**src/rtl/ad9866_gain_sequencer.sv**
```systemverilog
// Turns RX/TX gain inputs into one-at-a-time SPI write requests for the AD9866 controller.
// Each input must be stable before it is written; requests are spaced out and retried if never acknowledged.
module ad9866_gain_sequencer #(
   parameter int STABLE_CYCLES  = 16,
   parameter int GAP_CYCLES     = 4,
   parameter int TIMEOUT_CYCLES = 64,
   parameter int INIT_HOLDOFF   = 1024
) (
   input  logic       clk,
   input  logic       reset,
   input  logic [5:0] rx_gain_in,
   input  logic [5:0] tx_gain_in,
   input  logic       ptt,
   input  logic       sen_n,
   output logic       rx_rqst,
   output logic [5:0] rx_gain,
   output logic       tx_rqst,
   output logic [5:0] tx_gain,
   output logic       busy,
   output logic       timeout_err
);

   localparam logic [15:0] STABLE_MAX   = 16'(STABLE_CYCLES);
   localparam logic [15:0] STABLE_LAST  = 16'(STABLE_CYCLES - 1);
   localparam logic [15:0] TIMEOUT_LAST = 16'(TIMEOUT_CYCLES - 1);
   localparam logic [15:0] HOLDOFF_LAST = 16'(INIT_HOLDOFF - 1);
   localparam logic [15:0] GAP_LAST     = 16'(GAP_CYCLES - 1);
   localparam bit          GAP_NONE     = (GAP_CYCLES == 0);

   typedef enum logic [2:0] {HOLDOFF, IDLE, REQ, BUSY, GAP} state_t;

   logic [5:0]  rx_cand_q, rx_cand_d, tx_cand_q, tx_cand_d;
   logic [15:0] rx_cnt_q, rx_cnt_d, tx_cnt_q, tx_cnt_d;
   logic        rx_set, tx_set;

   state_t      state_q;
   logic [15:0] timer_q;
   logic        sel_tx_q;
   logic        rx_pend_q, tx_pend_q;
   logic [5:0]  rx_target_q, tx_target_q;
   logic [5:0]  rx_gain_q, tx_gain_q;
   logic        rx_rqst_q, tx_rqst_q;
   logic        busy_q, timeout_err_q;

   // Stability filter: cand tracks the input, the counter measures how long it has held.
   always_comb begin
      rx_cand_d = rx_gain_in;
      rx_cnt_d  = rx_cnt_q;
      if (rx_gain_in != rx_cand_q)
         rx_cnt_d = '0;
      else if (rx_cnt_q != STABLE_MAX)
         rx_cnt_d = rx_cnt_q + 16'd1;

      tx_cand_d = tx_gain_in;
      tx_cnt_d  = tx_cnt_q;
      if (tx_gain_in != tx_cand_q)
         tx_cnt_d = '0;
      else if (tx_cnt_q != STABLE_MAX)
         tx_cnt_d = tx_cnt_q + 16'd1;
   end

   assign rx_set = (rx_gain_in == rx_cand_q) && (rx_cnt_q == STABLE_LAST) && (rx_cand_q != rx_target_q);
   assign tx_set = (tx_gain_in == tx_cand_q) && (tx_cnt_q == STABLE_LAST) && (tx_cand_q != tx_target_q);

   always_ff @(posedge clk or posedge reset) begin
      if (reset) begin
         rx_cand_q <= '0;
         tx_cand_q <= '0;
         rx_cnt_q  <= '0;
         tx_cnt_q  <= '0;
      end else begin
         rx_cand_q <= rx_cand_d;
         tx_cand_q <= tx_cand_d;
         rx_cnt_q  <= rx_cnt_d;
         tx_cnt_q  <= tx_cnt_d;
      end
   end

   // A launch clears its own pending flag after the filter's set, so the later assignment wins;
   // that is safe because the launched value is exactly the cand that would have set it.
   always_ff @(posedge clk or posedge reset) begin
      if (reset) begin
         state_q       <= HOLDOFF;
         timer_q       <= '0;
         sel_tx_q      <= 1'b0;
         rx_pend_q     <= 1'b0;
         tx_pend_q     <= 1'b0;
         rx_target_q   <= '0;
         tx_target_q   <= '0;
         rx_gain_q     <= '0;
         tx_gain_q     <= '0;
         rx_rqst_q     <= 1'b0;
         tx_rqst_q     <= 1'b0;
         busy_q        <= 1'b1;
         timeout_err_q <= 1'b0;
      end else begin
         if (rx_set) rx_pend_q <= 1'b1;
         if (tx_set) tx_pend_q <= 1'b1;

         case (state_q)
            HOLDOFF: begin
               if (timer_q == HOLDOFF_LAST) begin
                  rx_pend_q <= 1'b1;
                  tx_pend_q <= 1'b1;
                  timer_q   <= '0;
                  state_q   <= IDLE;
                  busy_q    <= 1'b0;
               end else begin
                  timer_q <= timer_q + 16'd1;
               end
            end
            IDLE: begin
               if (rx_pend_q || tx_pend_q) begin
                  state_q <= REQ;
                  timer_q <= '0;
                  busy_q  <= 1'b1;
                  if (tx_pend_q && (ptt || !rx_pend_q)) begin
                     sel_tx_q    <= 1'b1;
                     tx_gain_q   <= tx_cand_q;
                     tx_target_q <= tx_cand_q;
                     tx_pend_q   <= 1'b0;
                     tx_rqst_q   <= 1'b1;
                  end else begin
                     sel_tx_q    <= 1'b0;
                     rx_gain_q   <= rx_cand_q;
                     rx_target_q <= rx_cand_q;
                     rx_pend_q   <= 1'b0;
                     rx_rqst_q   <= 1'b1;
                  end
               end
            end
            REQ: begin
               if (!sen_n) begin
                  rx_rqst_q <= 1'b0;
                  tx_rqst_q <= 1'b0;
                  state_q   <= BUSY;
               end else if (timer_q == TIMEOUT_LAST) begin
                  rx_rqst_q     <= 1'b0;
                  tx_rqst_q     <= 1'b0;
                  timeout_err_q <= 1'b1;
                  if (sel_tx_q) tx_pend_q <= 1'b1;
                  else          rx_pend_q <= 1'b1;
                  timer_q <= '0;
                  state_q <= GAP;
               end else begin
                  timer_q <= timer_q + 16'd1;
               end
            end
            BUSY: begin
               if (sen_n) begin
                  timer_q <= '0;
                  state_q <= GAP;
               end
            end
            GAP: begin
               if (GAP_NONE || timer_q == GAP_LAST) begin
                  state_q <= IDLE;
                  busy_q  <= 1'b0;
               end else begin
                  timer_q <= timer_q + 16'd1;
               end
            end
            default: begin
               state_q   <= HOLDOFF;
               timer_q   <= '0;
               rx_rqst_q <= 1'b0;
               tx_rqst_q <= 1'b0;
               busy_q    <= 1'b1;
            end
         endcase
      end
   end

   assign rx_rqst     = rx_rqst_q;
   assign tx_rqst     = tx_rqst_q;
   assign rx_gain     = rx_gain_q;
   assign tx_gain     = tx_gain_q;
   assign busy        = busy_q;
   assign timeout_err = timeout_err_q;

endmodule
```
**config.mk**
```make
export PLATFORM = asap7
export DESIGN_NAME = ad9866_gain_sequencer
export DESIGN_NICKNAME = d
export VERILOG_FILES = /design/src/rtl/ad9866_gain_sequencer.sv
export SDC_FILE = /design/constraint.sdc
export NUM_CORES = 1
export LEC_CHECK = 0
export BUFFER_PORTS_ARGS = -buffer_cell BUFx2_ASAP7_75t_R
export CAP_MARGIN = 20
export CORE_MARGIN = 3
export CORE_UTILIZATION = 25
export CORNER = WC
export CTS_BUF_LIST = BUFx4_ASAP7_75t_R BUFx8_ASAP7_75t_R
export DETAILED_ROUTE_END_ITERATION = 7
export PLACE_DENSITY = 0.42
export SLEW_MARGIN = 20
export SYNTH_ARGS = -nofsm -noshare
export SYNTH_HDL_FRONTEND = slang
export SYNTH_SLANG_ARGS = --single-unit
```
**constraint.sdc**
```tcl
# times in ps, capacitances in fF
create_clock -name clk -period 680 [get_ports clk]
set_clock_uncertainty 15 [all_clocks]
set_input_delay 0 -clock clk [delete_from_list [all_inputs] [get_ports clk]]
set_output_delay 0 -clock clk [all_outputs]
set_load 1 [all_outputs]
```
==> out/summary.json, run 1 <==
{
  "outcome": {"value": "finished clean"},
  "post-layout-total-power": {"value": 0.313, "unit": "mW"},
  "grt-busiest-layer": {"value": "M2"},
  "core": {"value": 240, "unit": "um2"},
  "commonest_cells_after_routing_fill_and_taps_aside": {"value": "BUFx2_ASAP7_75t_R, DFFASRHQNx1_ASAP7_75t_R, TIEHIx1_ASAP7_75t_R, NAND2x1_ASAP7_75t_R, AND3x1_ASAP7_75t_R"},
  "first_pass_iters": {"value": 4},
  "yosys.cell_types.count": {"value": 32},
  "drc": {"value": 0},
  "timing.fmax": {"value": 1740, "unit": "MHz"},
  "cts.sinks": {"value": 82},
  "via_to_cell_ratio": {"value": 5.98},
  "finalMaxSlewViolations": {"value": 0},
  "grt_pass1_wl": {"value": 2.03, "unit": "mm"},
  "grtUsagem3": {"value": 0.0616},
  "dp_hpwl": {"value": 883, "unit": "um"},
  "n_antenna_cell": {"value": 0},
  "cp_class": {"value": "reg2reg"},
  "post_synthesis_sequential_element_count": {"value": 82},
  "power_per_cell_area": {"value": 4050, "unit": "mW/mm2"},
  "timing.critical_path.buf_inv": {"value": 0},
  "min_period": {"value": 574, "unit": "ps"},
  "cts_max_level": {"value": 3},
  "worst_path_fanout_max": {"value": 8},
  "worst_ir_drop_vdd": {"value": 1450, "unit": "uV"},
  "grt_pass1_vias": {"value": 3910},
  "postCtsSetupRepairBufs": {"value": 0},
  "r2r_cells": {"value": 6},
  "postLayoutCellArea": {"value": 77.3, "unit": "um2"},
  "floorplan.rows": {"value": 57},
  "worst_path_dominant_cell_family": {"value": "simple AND/OR/NAND/NOR gates"},
  "synthesis.area": {"value": 61.4, "unit": "um2"},
  "grt_setup_unrepaired": {"value": "no"},
  "finish.net_count": {"value": 601},
  "worst_setup_path_end_kind": {"value": "flip-flop"},
  "r2r_end": {"value": "rx_cnt_q[15]$_DFFE_PP0P_"},
  "drt-total-wl": {"value": 1.26, "unit": "mm"},
  "synthesis.area_per_instance": {"value": 0.156, "unit": "um2"},
  "placed_cells": {"value": 615},
  "crit_path_start_kind": {"value": "flip-flop"},
  "synth_cells": {"value": 395},
  "critPathCapture": {"value": "rx_cnt_q[15]$_DFFE_PP0P_"},
  "place_worst_setup_slack": {"value": 114, "unit": "ps"},
  "proportion_of_register_bits_with_asynchronous_set_or_reset_after_synthesis": {"value": 1.00},
  "fin_cells": {"value": 704},
  "share_of_post_route_cells_with_drive_strength_above_1": {"value": 0.378},
  "cts_tree": {"value": "built"},
  "power.static_leakage": {"value": 753, "unit": "nW"},
  "chipHeight": {"value": 21.7, "unit": "um"},
  "hold_slack_final": {"value": 3.55, "unit": "ps"},
  "netlist.area_leader.share": {"value": 0.506},
  "postLayoutSetupSlackWorst": {"value": 106, "unit": "ps"},
  "grt-ovfl-total": {"value": 0},
  "groute.layer.m4.usage": {"value": 0.0113},
  "timing.critical_path.cells": {"value": "OR4x2 -> OR4x2 -> OR3x2 -> OR4x1 -> XOR2x2 -> AND2x4"},
  "fp.dieArea": {"value": 470, "unit": "um2"},
  "holdCritPathClass": {"value": "in2reg"},
  "remaining_antenna_violation_count_after_routing": {"value": 0},
  "boundaryPins": {"value": 32},
  "cts_made_buffers": {"value": 9},
  "maxCapViolCount": {"value": 0},
  "cts.path.max_buffers": {"value": 2},
  "port-buffer-count": {"value": 31},
  "synth_area_leaders": {"value": "DFFASRHQNx1_ASAP7_75t_R, XOR2x2_ASAP7_75t_R, NAND2x1_ASAP7_75t_R, AND3x1_ASAP7_75t_R, AND2x2_ASAP7_75t_R"},
  "post-route-util": {"value": 0.322},
  "yosysWarningCount": {"value": 1},
  "grt.m2_usage": {"value": 0.0738},
  "worst_slew_pin_slew": {"value": 231, "unit": "ps"},
  "synth-main-ff-cell": {"value": "DFFASRHQNx1_ASAP7_75t_R"},
  "final-setup-viol-count": {"value": 0},
  "arrival_time_worst_endpoint": {"value": 627, "unit": "ps"},
  "mostFrequentLayoutCell": {"value": "BUFx2_ASAP7_75t_R"},
  "route.vias.total": {"value": 4209},
  "initial_utilization": {"value": 0.256},
  "worstSetupPathDepth": {"value": 6},
  "drt-initial-drc-count": {"value": 92},
  "clk_pin_slew_worst_paths": {"value": 42, "unit": "ps"},
  "final_min_period_over_clock_period": {"value": 0.845},
  "final_hold_violation_count": {"value": 0},
  "cp-startpoint": {"value": "rx_cnt_q[0]$_DFFE_PP0P_"},
  "placedInstanceArea": {"value": 70.2, "unit": "um2"},
  "synth_largest_area_cell": {"value": "DFFASRHQNx1_ASAP7_75t_R"},
  "setup_tns": {"value": 0, "unit": "ps"},
  "fp.dieW": {"value": 21.7, "unit": "um"},
  "maximum_number_of_pins_on_one_net_before_global_route_repair": {"value": 50},
  "grt_usage": {"value": 0.0327},
  "ctsRootBufferMaster": {"value": "BUFx4_ASAP7_75t_R"},
  "worst_ep_required_time": {"value": 732, "unit": "ps"},
  "clkLatencyLatePin": {"value": 95, "unit": "ps"},
  "critPathMostFrequentCell": {"value": "OR4x2_ASAP7_75t_R"},
  "timing.critical_path.slowest_cell_delay": {"value": 125, "unit": "ps"},
  "wl_per_cell": {"value": 1.80, "unit": "um"},
  "regToRegSetupSlack": {"value": 106, "unit": "ps"},
  "globalplace.congestion": {"value": 0.497},
  "flow.area_growth_from_synthesis": {"value": 25.8, "unit": "%"},
  "crit_slowest_cell": {"value": "DFFASRHQNx1_ASAP7_75t_R"},
  "slew_headroom": {"value": 0.277},
  "regToRegStartpoint": {"value": "rx_cnt_q[0]$_DFFE_PP0P_"},
  "sequential_to_total_area_share_from_yosys_stat": {"value": 0.506}
}
[worst min path at each step]
stage / startpoint / end / slack, ps / cells after the start
after detailed placement: rx_gain_in[0] / rx_cand_q[0]$_DFF_PP0_ / -4 / 1
after floorplan: rx_gain_in[0] / rx_cand_q[0]$_DFF_PP0_ / -34 / 0
after global routing: ptt / tx_pend_q$_DFF_PP0_ / 3 / 4
final: ptt / tx_pend_q$_DFF_PP0_ / 4 / 4
after global placement: rx_gain_in[1] / rx_cand_q[1]$_DFF_PP0_ / -4 / 1
after CTS: sen_n / state_q[2]$_DFFE_PP0P_ / 0.5 / 5
[cell usage after synthesis (2+ instances only)]
library cell / instances
AND5x1_ASAP7_75t_R: 7
DFFASRHQNx1_ASAP7_75t_R: 82
NOR2x1_ASAP7_75t_R: 10
OR4x2_ASAP7_75t_R: 2
INVx1_ASAP7_75t_R: 34
AO21x1_ASAP7_75t_R: 9
OR2x2_ASAP7_75t_R: 12
AND3x2_ASAP7_75t_R: 3
OR3x1_ASAP7_75t_R: 22
AND3x1_ASAP7_75t_R: 35
OA21x2_ASAP7_75t_R: 13
NAND2x1_ASAP7_75t_R: 41
AND4x1_ASAP7_75t_R: 10
AND2x2_ASAP7_75t_R: 22
XOR2x2_ASAP7_75t_R: 33
OR4x1_ASAP7_75t_R: 12
BUFx2_ASAP7_75t_R: 10
XNOR2x2_ASAP7_75t_R: 2
OAI21x1_ASAP7_75t_R: 15
OA211x2_ASAP7_75t_R: 7
AOI21x1_ASAP7_75t_R: 3
[tightest hold or removal path, cell delays in order]
cell and delay (ps):
BUFx2_ASAP7_75t_R 19, BUFx2_ASAP7_75t_R 26, OA211x2_ASAP7_75t_R 69, AOI21x1_ASAP7_75t_R 23
[final cells by class]
type,instances,area (um2)
Sequential cell,82,31.1
Timing Repair Buffer,108,8.15
Inverter,34,1.52
Clock inverter,6,0.510
Tap cell,114,3.32
Clock buffer,10,1.02
Multi-Input combinational cell,268,28.1
Fill cell,1151,163
Tie cell,82,3.59
[timing repair]
action | in CTS | in global routing
hold buffers | 70 | 1
endpoints found under the hold margin | 57 | 2
gates resized for setup | 0 | 0
[state kept, by name, summed over array words and instances, names as in the netlist]
signal and count:
rx_cnt_q 16, state_q 3, tx_cnt_q 16, busy 1, rx_cand_q 6, tx_cand_q 6
tx_rqst 1, tx_gain 6, timeout_err 1, rx_gain 6, tx_pend_q 1, timer_q 16
rx_rqst 1, sel_tx_q 1, rx_pend_q 1
[metal layers]
layer	up-vias	wire, um	part of all wire
M1	1641	-	-
M2	2408	536	0.42
M3	119	606	0.48
M4	41	76	0.060
M5	0	46	0.036
M6	0	0	0
M7	-	0	0
[cells by family (layout without fill, tap and decap cells)]
family | Yosys count | after routing | share of synthesized area
AO/OA/AOI/OAI | 52 | 52 | 0.0947
XOR/XNOR | 35 | 35 | 0.0914
buffers and inverters | 44 | 158 | 0.0361
flip-flops | 82 | 82 | 0.506
other | 1 | 82 | 0.000712
AND/OR/NAND/NOR | 181 | 181 | 0.271
[where the power goes]
part           internal [mW]  switching [mW]  total (mW)
sequential             0.101          0.0152       0.117
combinational         0.0687          0.0610       0.130
clock                 0.0243          0.0415      0.0658
Note: power is estimated with default switching activity, not from simulation.
==> inputs of run 2 (changes only) <==
--- a/config.mk
+++ b/config.mk
@@ -5,6 +5,7 @@
 export SDC_FILE = /design/constraint.sdc
 export NUM_CORES = 1
 export LEC_CHECK = 0
+export ABC_AREA = 1
 export BUFFER_PORTS_ARGS = -buffer_cell BUFx2_ASAP7_75t_R
 export CAP_MARGIN = 20
 export CORE_MARGIN = 3
==> constraint.sdc (replaced) <==
# times in ps, capacitances in fF
create_clock -name clk -period 590 [get_ports clk]
set_clock_uncertainty 15 [all_clocks]
set_input_delay 0 -clock clk [delete_from_list [all_inputs] [get_ports clk]]
set_output_delay 0 -clock clk [all_outputs]
set_load 1 [all_outputs]
==> run 2 against run 1 <==
  * Combinational power grew 3%
  * Register-to-register slack lost 43 ps
  * Sequential power shrank 16%
  * Final cell count grew 16%
  * Largest cell class is now multi-input combinational cells
  * Clock-buffer cell count grew 2
  * Final area grew 12%
  * Critical path type unchanged
  * Power grew 0.46%
  * Maximum frequency grew 8.8%
  * Synthesized cell count grew 25%
==> out/summary.json, run 2 <==
{
  "drc": {"value": 0, "change": "unchanged"},
  "timing.critical_path.slowest_cell_delay": {"value": 116, "unit": "ps", "change": "was 125 ps"},
  "wl_per_cell": {"value": 1.74, "unit": "um", "change": "was 1.80 um"},
  "finalMaxSlewViolations": {"value": 0, "change": "unchanged"},
  "timing.critical_path.cells": {"value": "INVx4 -> AND3x2 -> NAND2x2 -> NAND2x2 -> AOI21x1 -> BUFx2 -> NAND2x1 -> NAND2x1 -> AOI21x1", "change": "was OR4x2 -> OR4x2 -> OR3x2 -> OR4x1 -> XOR2x2 -> AND2x4"},
  "cts.sinks": {"value": 82, "change": "unchanged"},
  "cp_class": {"value": "reg2reg", "change": "unchanged"},
  "share_of_synthesized_cell_area_in_and_or_nand_and_nor_gates": {"value": 0.288, "change": "was 0.271"},
  "hold_slack_final": {"value": 17.1, "unit": "ps", "change": "was 3.55 ps"},
  "synth_cells": {"value": 492, "change": "was 395"},
  "cts_tree": {"value": "built", "change": "unchanged"},
  "n_antenna_cell": {"value": 0, "change": "unchanged"},
  "cts_max_level": {"value": 3, "change": "unchanged"},
  "synth_area_leaders": {"value": "DFFASRHQNx1_ASAP7_75t_R, NOR2x1_ASAP7_75t_R, NAND2x1_ASAP7_75t_R, XOR2x2_ASAP7_75t_R, INVx1_ASAP7_75t_R", "change": "was DFFASRHQNx1_ASAP7_75t_R, XOR2x2_ASAP7_75t_R, NAND2x1_ASAP7_75t_R, AND3x1_ASAP7_75t_R, AND2x2_ASAP7_75t_R"},
  "setup_tns": {"value": 0, "unit": "ps", "change": "unchanged"},
  "remaining_antenna_violation_count_after_routing": {"value": 0, "change": "unchanged"},
  "final-setup-viol-count": {"value": 0, "change": "unchanged"},
  "finish.net_count": {"value": 703, "change": "was 601"},
  "p_comb_frac": {"value": 0.427, "change": "was 0.417"},
  "grt_usage": {"value": 0.0337, "change": "was 0.0327"},
  "grt_pass1_wl": {"value": 2.29, "unit": "mm", "change": "was 2.03 mm"},
  "cts_made_buffers": {"value": 9, "change": "unchanged"},
  "swShare": {"value": 0.448, "change": "was 0.377"},
  "maxCapViolCount": {"value": 0, "change": "unchanged"},
  "crit_path_start_kind": {"value": "flip-flop", "change": "unchanged"},
  "leading_registers_by_flop_count": {"value": "rx_cnt_q x16, timer_q x16, tx_cnt_q x16", "change": "unchanged"},
  "synth.cells.most_frequent": {"value": "DFFASRHQNx1_ASAP7_75t_R, INVx1_ASAP7_75t_R, NOR2x1_ASAP7_75t_R", "change": "was DFFASRHQNx1_ASAP7_75t_R, NAND2x1_ASAP7_75t_R, AND3x1_ASAP7_75t_R"},
  "cts_resized": {"value": 0, "change": "unchanged"},
  "synthesis.area": {"value": 70.6, "unit": "um2", "change": "was 61.4 um2"},
  "yosysWarningCount": {"value": 1, "change": "unchanged"},
  "route.vias.total": {"value": 4712, "change": "was 4,209"},
  "grt-ovfl-total": {"value": 0, "change": "unchanged"},
  "grt_pass1_vias": {"value": 4609, "change": "was 3,910"},
  "flow.area_growth_from_synthesis": {"value": 23.0, "unit": "%", "change": "was 25.8%"},
  "clockPowerShare": {"value": 0.260, "change": "was 0.211"},
  "dp_hpwl": {"value": 1.04, "unit": "mm", "change": "was 883 um"},
  "sequential_group_share_of_total_power": {"value": 0.313, "change": "was 0.373"},
  "ctsRootBufferMaster": {"value": "BUFx4_ASAP7_75t_R", "change": "unchanged"},
  "clk_pin_slew_worst_paths": {"value": 40, "unit": "ps", "change": "was 42 ps"},
  "chipHeight": {"value": 22.8, "unit": "um", "change": "was 21.7 um"},
  "synth_comb_area_leader": {"value": "simple AND/OR/NAND/NOR gates", "change": "unchanged"},
  "worst_path_fanout_max": {"value": 8, "change": "unchanged"},
  "worst_setup_path_end_kind": {"value": "flip-flop", "change": "unchanged"},
  "outcome": {"value": "finished clean", "change": "unchanged"},
  "arrival_time_worst_endpoint": {"value": 580, "unit": "ps", "change": "was 627 ps"},
  "drt-m2-wl": {"value": 614, "unit": "um", "change": "was 536 um"},
  "floorplan.rows": {"value": 61, "change": "was 57"},
  "fp.dieW": {"value": 22.8, "unit": "um", "change": "was 21.7 um"},
  "netlist.area_leader.share": {"value": 0.440, "change": "was 0.506"},
  "power_per_cell_area": {"value": 3610, "unit": "mW/mm2", "change": "was 4050 mW/mm2"},
  "port-buffer-count": {"value": 31, "change": "unchanged"},
  "synth_largest_area_cell": {"value": "DFFASRHQNx1_ASAP7_75t_R", "change": "unchanged"},
  "boundaryPins": {"value": 32, "change": "unchanged"},
  "cell_int_power": {"value": 0.172, "unit": "mW", "change": "was 0.194 mW"},
  "cts.path.max_buffers": {"value": 2, "change": "unchanged"},
  "synthesis.area_per_instance": {"value": 0.144, "unit": "um2", "change": "was 0.156 um2"},
  "post-layout-total-power": {"value": 0.314, "unit": "mW", "change": "was 0.313 mW"},
  "commonest_cells_after_routing_fill_and_taps_aside": {"value": "BUFx2_ASAP7_75t_R, DFFASRHQNx1_ASAP7_75t_R, TIEHIx1_ASAP7_75t_R, INVx1_ASAP7_75t_R, NOR2x1_ASAP7_75t_R", "change": "was BUFx2_ASAP7_75t_R, DFFASRHQNx1_ASAP7_75t_R, TIEHIx1_ASAP7_75t_R, NAND2x1_ASAP7_75t_R, AND3x1_ASAP7_75t_R"},
  "drt-total-wl": {"value": 1.41, "unit": "mm", "change": "was 1.26 mm"},
  "n_fill_cell": {"value": 1350, "change": "was 1,151"},
  "first_pass_iters": {"value": 4, "change": "unchanged"},
  "via_to_cell_ratio": {"value": 5.79, "change": "was 5.98"},
  "timing.critical_path.buf_inv": {"value": 2, "change": "was 0"},
  "grt_setup_unrepaired": {"value": "no", "change": "unchanged"},
  "synth_compound_gate_area_share": {"value": 0.140, "change": "was 0.0947"},
  "final_min_period_over_clock_period": {"value": 0.895, "change": "was 0.845"},
  "clkLatencyLatePin": {"value": 95, "unit": "ps", "change": "about the same"},
  "slew_headroom": {"value": 0.489, "change": "was 0.277"},
  "holdCritPathClass": {"value": "in2async", "change": "was in2reg"},
  "proportion_of_register_bits_with_asynchronous_set_or_reset_after_synthesis": {"value": 1.00, "change": "unchanged"},
  "globalplace.congestion": {"value": 0.528, "change": "was 0.497"},
  "sequential_to_total_area_share_from_yosys_stat": {"value": 0.440, "change": "was 0.506"},
  "mostFrequentLayoutCell": {"value": "BUFx2_ASAP7_75t_R", "change": "unchanged"},
  "worst_slew_pin_slew": {"value": 163, "unit": "ps", "change": "was 231 ps"},
  "worst_ir_drop_vdd": {"value": 1490, "unit": "uV", "change": "was 1450 uV"},
  "initial_utilization": {"value": 0.256, "change": "about the same"},
  "total_net_switching_power": {"value": 0.141, "unit": "mW", "change": "was 0.118 mW"},
  "power.static_leakage": {"value": 873, "unit": "nW", "change": "was 753 nW"},
  "area_share_of_fa_ha_maj_cells_after_synthesis": {"value": 0, "change": "unchanged"},
  "final_hold_violation_count": {"value": 0, "change": "unchanged"},
  "min_period": {"value": 528, "unit": "ps", "change": "was 574 ps"},
  "drt-initial-drc-count": {"value": 50, "change": "was 92"},
  "fp.dieArea": {"value": 520, "unit": "um2", "change": "was 470 um2"},
  "synth-main-ff-cell": {"value": "DFFASRHQNx1_ASAP7_75t_R", "change": "unchanged"},
  "share_of_post_route_cells_with_drive_strength_above_1": {"value": 0.324, "change": "was 0.378"},
  "crit_slowest_cell": {"value": "DFFASRHQNx1_ASAP7_75t_R", "change": "unchanged"},
  "dr_wl_m3": {"value": 685, "unit": "um", "change": "was 606 um"},
  "yosysMostFrequentCell": {"value": "DFFASRHQNx1_ASAP7_75t_R", "change": "unchanged"},
  "core": {"value": 276, "unit": "um2", "change": "was 240 um2"},
  "maximum_number_of_pins_on_one_net_before_global_route_repair": {"value": 34, "change": "was 50"},
  "post_synthesis_sequential_element_count": {"value": 82, "change": "unchanged"},
  "m4RoutedLength": {"value": 64, "unit": "um", "change": "was 76 um"},
  "synth-xor-area-share": {"value": 0.0727, "change": "was 0.0914"},
  "timing.fmax": {"value": 1890, "unit": "MHz", "change": "was 1740 MHz"},
  "yosys.cell_types.count": {"value": 34, "change": "was 32"},
  "worst_path_dominant_cell_family": {"value": "simple AND/OR/NAND/NOR gates", "change": "unchanged"},
  "worst_ep_required_time": {"value": 642, "unit": "ps", "change": "was 732 ps"}
}
==> run 2: metrics by stage <==
step / util / std cells / area [um2] / worst slack, ps
finish: 0.315 / 814 / 86.9 / 62.1
global route: 0.315 / 814 / 86.9 / 40.9
CTS: 0.314 / 812 / 86.5 / 58.2
detailed placement: 0.289 / 724 / 79.6 / 65.9
global placement: 0.289 / 724 / 79.6 / 72.0
floorplan: - / 573 / 74.2 / 74.3
==> run 2: layout make-up <==
| type | instances | area [um2] | area share |
|---|---|---|---|
| Clock buffer | 12 | 1.37 | 0.0158 |
| Clock inverter | 4 | 0.306 | 0.00352 |
| Inverter | 69 | 3.15 | 0.0362 |
| Multi-Input combinational cell | 330 | 35.3 | 0.407 |
| Sequential cell | 82 | 31.1 | 0.358 |
| Tap cell | 122 | 3.56 | 0.0409 |
| Tie cell | 82 | 3.59 | 0.0413 |
| Timing Repair Buffer | 113 | 8.51 | 0.0980 |
==> run 2: cells by family after synthesis <==
group | Yosys count
other cells | 1
compound gates | 88
flops | 82
simple gates | 210
xor+xnor | 32
buf+inv | 79
==> run 2: path summary, 6_finish.rpt <==
kind / startpoint / to / slack (ps) / cells after the start
max: state_q[0]$_DFFE_PP0P_ / timer_q[2]$_DFFE_PP0P_ / 62 / 9
max reg2reg: state_q[0]$_DFFE_PP0P_ / timer_q[2]$_DFFE_PP0P_ / 62 / 9
min: reset / busy$_DFFE_PP1P_ / 17 / 7
max in group asynchronous: reset / tx_gain[2]$_DFFE_PP0P_ / 369 / 10
min reg2reg: rx_rqst$_DFFE_PP0P_ / rx_rqst$_DFFE_PP0P_ / 67 / 1
min in group clk: rx_gain_in[1] / rx_cand_q[1]$_DFF_PP0_ / 18 / 6
==> run 2: repair_timing <==
action,in CTS,in global routing
setup endpoints to repair,0,0
setup buffers,0,0
endpoints found under the hold margin,56,0
hold buffers,72,0
==> run 2: power groups by stage <==
stage / logic, mW / registers (mW) / clock network, mW
global placement: 0.129 / 0.101 / 0
floorplan: 0.118 / 0.101 / 0
global route: 0.144 / 0.0988 / 0.0885
detailed placement: 0.129 / 0.101 / 0
finish: 0.134 / 0.0983 / 0.0818
CTS: 0.136 / 0.0983 / 0.0842
==> run 2: worst reg2reg max path: stages, from the launching register on <==
cell	delay (ps)
DFFASRHQNx1_ASAP7_75t_R	116
INVx4_ASAP7_75t_R	25
AND3x2_ASAP7_75t_R	72
NAND2x2_ASAP7_75t_R	35
NAND2x2_ASAP7_75t_R	27
AOI21x1_ASAP7_75t_R	48
BUFx2_ASAP7_75t_R	76
NAND2x1_ASAP7_75t_R	41
NAND2x1_ASAP7_75t_R	22
AOI21x1_ASAP7_75t_R	24
==> run 2: routing by layer <==
metal  vias to the layer above  part of all wire  global-route usage
M7                           -                 0                   0
M6                           0                 0                   0
M5                           0             0.033              0.0126
M4                          34             0.045             0.00915
M3                         132              0.48              0.0657
M2                        2668              0.43              0.0762
M1                        1878                 -                   -
==> inputs of run 3 (changes only) <==
--- a/config.mk
+++ b/config.mk
@@ -9,11 +9,11 @@
 export BUFFER_PORTS_ARGS = -buffer_cell BUFx2_ASAP7_75t_R
 export CAP_MARGIN = 20
 export CORE_MARGIN = 3
-export CORE_UTILIZATION = 25
+export CORE_UTILIZATION = 63
 export CORNER = WC
 export CTS_BUF_LIST = BUFx4_ASAP7_75t_R BUFx8_ASAP7_75t_R
 export DETAILED_ROUTE_END_ITERATION = 7
-export PLACE_DENSITY = 0.42
+export PLACE_DENSITY = 0.84
 export SLEW_MARGIN = 20
 export SYNTH_ARGS = -nofsm -noshare
 export SYNTH_HDL_FRONTEND = slang
==> run 3 against run 2 <==
  * Non-clock buffer count shrank 11
  * Clock-buffer cell count shrank 2
  * Wire length shrank 10%
  * Clock power shrank 7.3%
  * Critical path depth is the same
  * Sequential share of layout area grew 0.96 points
  * First-iteration DRC count grew 120%
  * Critical endpoint unchanged
  * Largest power group unchanged
==> out/summary.json, run 3 (synthesis results as in run 2) <==
{
  "route.vias.total": {"value": 4710, "change": "was 4,712"},
  "worst_ep_required_time": {"value": 640, "unit": "ps", "change": "was 642 ps"},
  "worst_path_fanout_max": {"value": 9, "change": "was 8"},
  "worst_setup_path_end_kind": {"value": "flip-flop", "change": "unchanged"},
  "leading_registers_by_flop_count": {"value": "rx_cnt_q x16, timer_q x16, tx_cnt_q x16", "change": "unchanged"},
  "final-setup-viol-count": {"value": 0, "change": "unchanged"},
  "power_per_cell_area": {"value": 3600, "unit": "mW/mm2", "change": "was 3610 mW/mm2"},
  "swShare": {"value": 0.458, "change": "was 0.448"},
  "total_net_switching_power": {"value": 0.140, "unit": "mW", "change": "was 0.141 mW"},
  "setup_tns": {"value": 0, "unit": "ps", "change": "unchanged"},
  "grt-ovfl-total": {"value": 0, "change": "unchanged"},
  "slew_headroom": {"value": 0.449, "change": "was 0.489"},
  "core": {"value": 108, "unit": "um2", "change": "was 276 um2"},
  "cts_tree": {"value": "built", "change": "unchanged"},
  "port-buffer-count": {"value": 31, "change": "unchanged"},
  "grt_pass1_wl": {"value": 2.13, "unit": "mm", "change": "was 2.29 mm"},
  "floorplan.rows": {"value": 38, "change": "was 61"},
  "dp_hpwl": {"value": 903, "unit": "um", "change": "was 1.04 mm"},
  "post-route-util": {"value": 0.783, "change": "was 0.315"},
  "first_pass_iters": {"value": 3, "change": "was 4"},
  "placedInstanceArea": {"value": 77.9, "unit": "um2", "change": "was 79.6 um2"},
  "finalMaxSlewViolations": {"value": 0, "change": "unchanged"},
  "fp.dieW": {"value": 16.6, "unit": "um", "change": "was 22.8 um"},
  "cts.sinks": {"value": 82, "change": "unchanged"},
  "chipHeight": {"value": 16.6, "unit": "um", "change": "was 22.8 um"},
  "drt-total-wl": {"value": 1.27, "unit": "mm", "change": "was 1.41 mm"},
  "groute.layer.m4.usage": {"value": 0.0221, "change": "was 0.00915"},
  "postLayoutCellArea": {"value": 84.6, "unit": "um2", "change": "was 86.9 um2"},
  "n_antenna_cell": {"value": 0, "change": "unchanged"},
  "remaining_antenna_violation_count_after_routing": {"value": 0, "change": "unchanged"},
  "arrival_time_worst_endpoint": {"value": 598, "unit": "ps", "change": "was 580 ps"},
  "grtUsagem3": {"value": 0.118, "change": "was 0.0657"},
  "drt-initial-drc-count": {"value": 110, "change": "was 50"},
  "worst_slew_pin_slew": {"value": 176, "unit": "ps", "change": "was 163 ps"},
  "wl_per_cell": {"value": 1.67, "unit": "um", "change": "was 1.74 um"},
  "grt-busiest-layer": {"value": "M2", "change": "unchanged"},
  "final_min_period_over_clock_period": {"value": 0.928, "change": "was 0.895"},
  "mostFrequentLayoutCell": {"value": "BUFx2_ASAP7_75t_R", "change": "unchanged"},
  "grt_usage": {"value": 0.0563, "change": "was 0.0337"},
  "cell_int_power": {"value": 0.164, "unit": "mW", "change": "was 0.172 mW"},
  "holdCritPathClass": {"value": "in2async", "change": "unchanged"},
  "final_hold_violation_count": {"value": 0, "change": "unchanged"},
  "cts_made_buffers": {"value": 9, "change": "unchanged"},
  "grt_setup_unrepaired": {"value": "no", "change": "unchanged"},
  "finish.net_count": {"value": 692, "change": "was 703"},
  "via_to_cell_ratio": {"value": 6.22, "change": "was 5.79"},
  "share_of_post_route_cells_with_drive_strength_above_1": {"value": 0.313, "change": "was 0.324"},
  "boundaryPins": {"value": 32, "change": "unchanged"},
  "worst_ir_drop_vdd": {"value": 3220, "unit": "uV", "change": "was 1490 uV"},
  "ctsRootBufferMaster": {"value": "BUFx4_ASAP7_75t_R", "change": "unchanged"},
  "sequential_group_share_of_total_power": {"value": 0.326, "change": "was 0.313"},
  "cts.path.max_buffers": {"value": 2, "change": "unchanged"},
  "cts_max_level": {"value": 3, "change": "unchanged"},
  "timing.fmax": {"value": 1830, "unit": "MHz", "change": "was 1890 MHz"},
  "clk_pin_slew_worst_paths": {"value": 40, "unit": "ps", "change": "about the same"},
  "crit_path_start_kind": {"value": "flip-flop", "change": "unchanged"},
  "initial_utilization": {"value": 0.654, "change": "was 0.256"},
  "min_period": {"value": 548, "unit": "ps", "change": "was 528 ps"},
  "grt_pass1_vias": {"value": 4539, "change": "was 4,609"},
  "maximum_number_of_pins_on_one_net_before_global_route_repair": {"value": 58, "change": "was 34"},
  "clkLatencyLatePin": {"value": 95, "unit": "ps", "change": "about the same"},
  "commonest_cells_after_routing_fill_and_taps_aside": {"value": "BUFx2_ASAP7_75t_R, DFFASRHQNx1_ASAP7_75t_R, TIEHIx1_ASAP7_75t_R, INVx1_ASAP7_75t_R, NOR2x1_ASAP7_75t_R", "change": "unchanged"},
  "power.static_leakage": {"value": 851, "unit": "nW", "change": "was 873 nW"},
  "globalplace.congestion": {"value": 0.541, "change": "was 0.528"},
  "grt.m2_usage": {"value": 0.119, "change": "was 0.0762"},
  "flow.area_growth_from_synthesis": {"value": 19.8, "unit": "%", "change": "was 23.0%"},
  "cp_class": {"value": "reg2reg", "change": "unchanged"},
  "clockPowerShare": {"value": 0.248, "change": "was 0.260"},
  "outcome": {"value": "finished clean", "change": "unchanged"},
  "cts_resized": {"value": 0, "change": "unchanged"},
  "p_comb_frac": {"value": 0.425, "change": "was 0.427"},
  "fp.dieArea": {"value": 275, "unit": "um2", "change": "was 520 um2"},
  "drc": {"value": 0, "change": "unchanged"},
  "maxCapViolCount": {"value": 0, "change": "unchanged"}
}
[run 3: changes by cell type in the layout (fill, tap and decap cells not counted), sizes merged]
cell	change
BUF	-13
CKINVDC	+1
INV	+1
[run 3: layout make-up]
cell class / count / area, um2
fill: 516 / 23.4
timing repair buffer: 102 / 7.48
sequential: 82 / 31.1
clock buffer: 10 / 1.09
inverter: 69 / 3.15
multi-input combinational: 330 / 35.3
tie: 82 / 3.59
tap: 76 / 2.22
clock inverter: 6 / 0.685
[run 3: power groups by stage]
| stage | sequential (mW) | clock (mW) | combinational [mW] |
|---|---|---|---|
| after floorplan | 0.101 | 0 | 0.118 |
| after global placement | 0.102 | 0 | 0.121 |
| after detailed placement | 0.102 | 0 | 0.123 |
| after CTS | 0.0995 | 0.0759 | 0.130 |
| after global routing | 0.100 | 0.0806 | 0.137 |
| final | 0.0995 | 0.0758 | 0.130 |
[run 3: timing repair]
action                    4_1_cts  5_1_grt
hold endpoints to repair       48        2
hold buffers                   67        1
setup buffers                   0        0
[run 3: through the flow]
step	worst slack, ps	hold WS (ps)	std cells	power [mW]
global placement	57.9	-5.07	673	0.223
global route	16.8	2.84	757	0.317
detailed placement	47.0	-4.67	673	0.225
CTS	41.1	0.276	756	0.305
finish	42.4	0.117	757	0.305
floorplan	74.3	-33.9	573	0.219
[run 3: worst paths after layout]
kind,cells past startpoint,startpoint,slack [ps],end
max in group asynchronous,5,reset,460,busy$_DFFE_PP1P_
worst max-delay path,9,state_q[0]$_DFFE_PP0P_,42,timer_q[2]$_DFFE_PP0P_
worst min register to register,1,rx_rqst$_DFFE_PP0P_,69,rx_rqst$_DFFE_PP0P_
min in group clk,6,ptt,20,tx_pend_q$_DFF_PP0_
worst max register to register,9,state_q[0]$_DFFE_PP0P_,42,timer_q[2]$_DFFE_PP0P_
worst min-delay path,5,reset,0.1,tx_gain[5]$_DFFE_PP0P_
[run 3: critical path, stage by stage (launching register included)]
cell and delay (ps):
DFFASRHQNx1_ASAP7_75t_R 137, INVx4_ASAP7_75t_R 28, AND3x2_ASAP7_75t_R 73, NAND2x2_ASAP7_75t_R 34
NAND2x2_ASAP7_75t_R 26, AOI21x1_ASAP7_75t_R 42, BUFx2_ASAP7_75t_R 76, NAND2x1_ASAP7_75t_R 39
NAND2x1_ASAP7_75t_R 22, AOI21x1_ASAP7_75t_R 23
[run 3: metal layers]
metal  wire, um  up-vias
M1            -     1856
M4          117       25
M3          658      203
M6            0        0
M7            0        -
M2          468     2626
M5           24        0
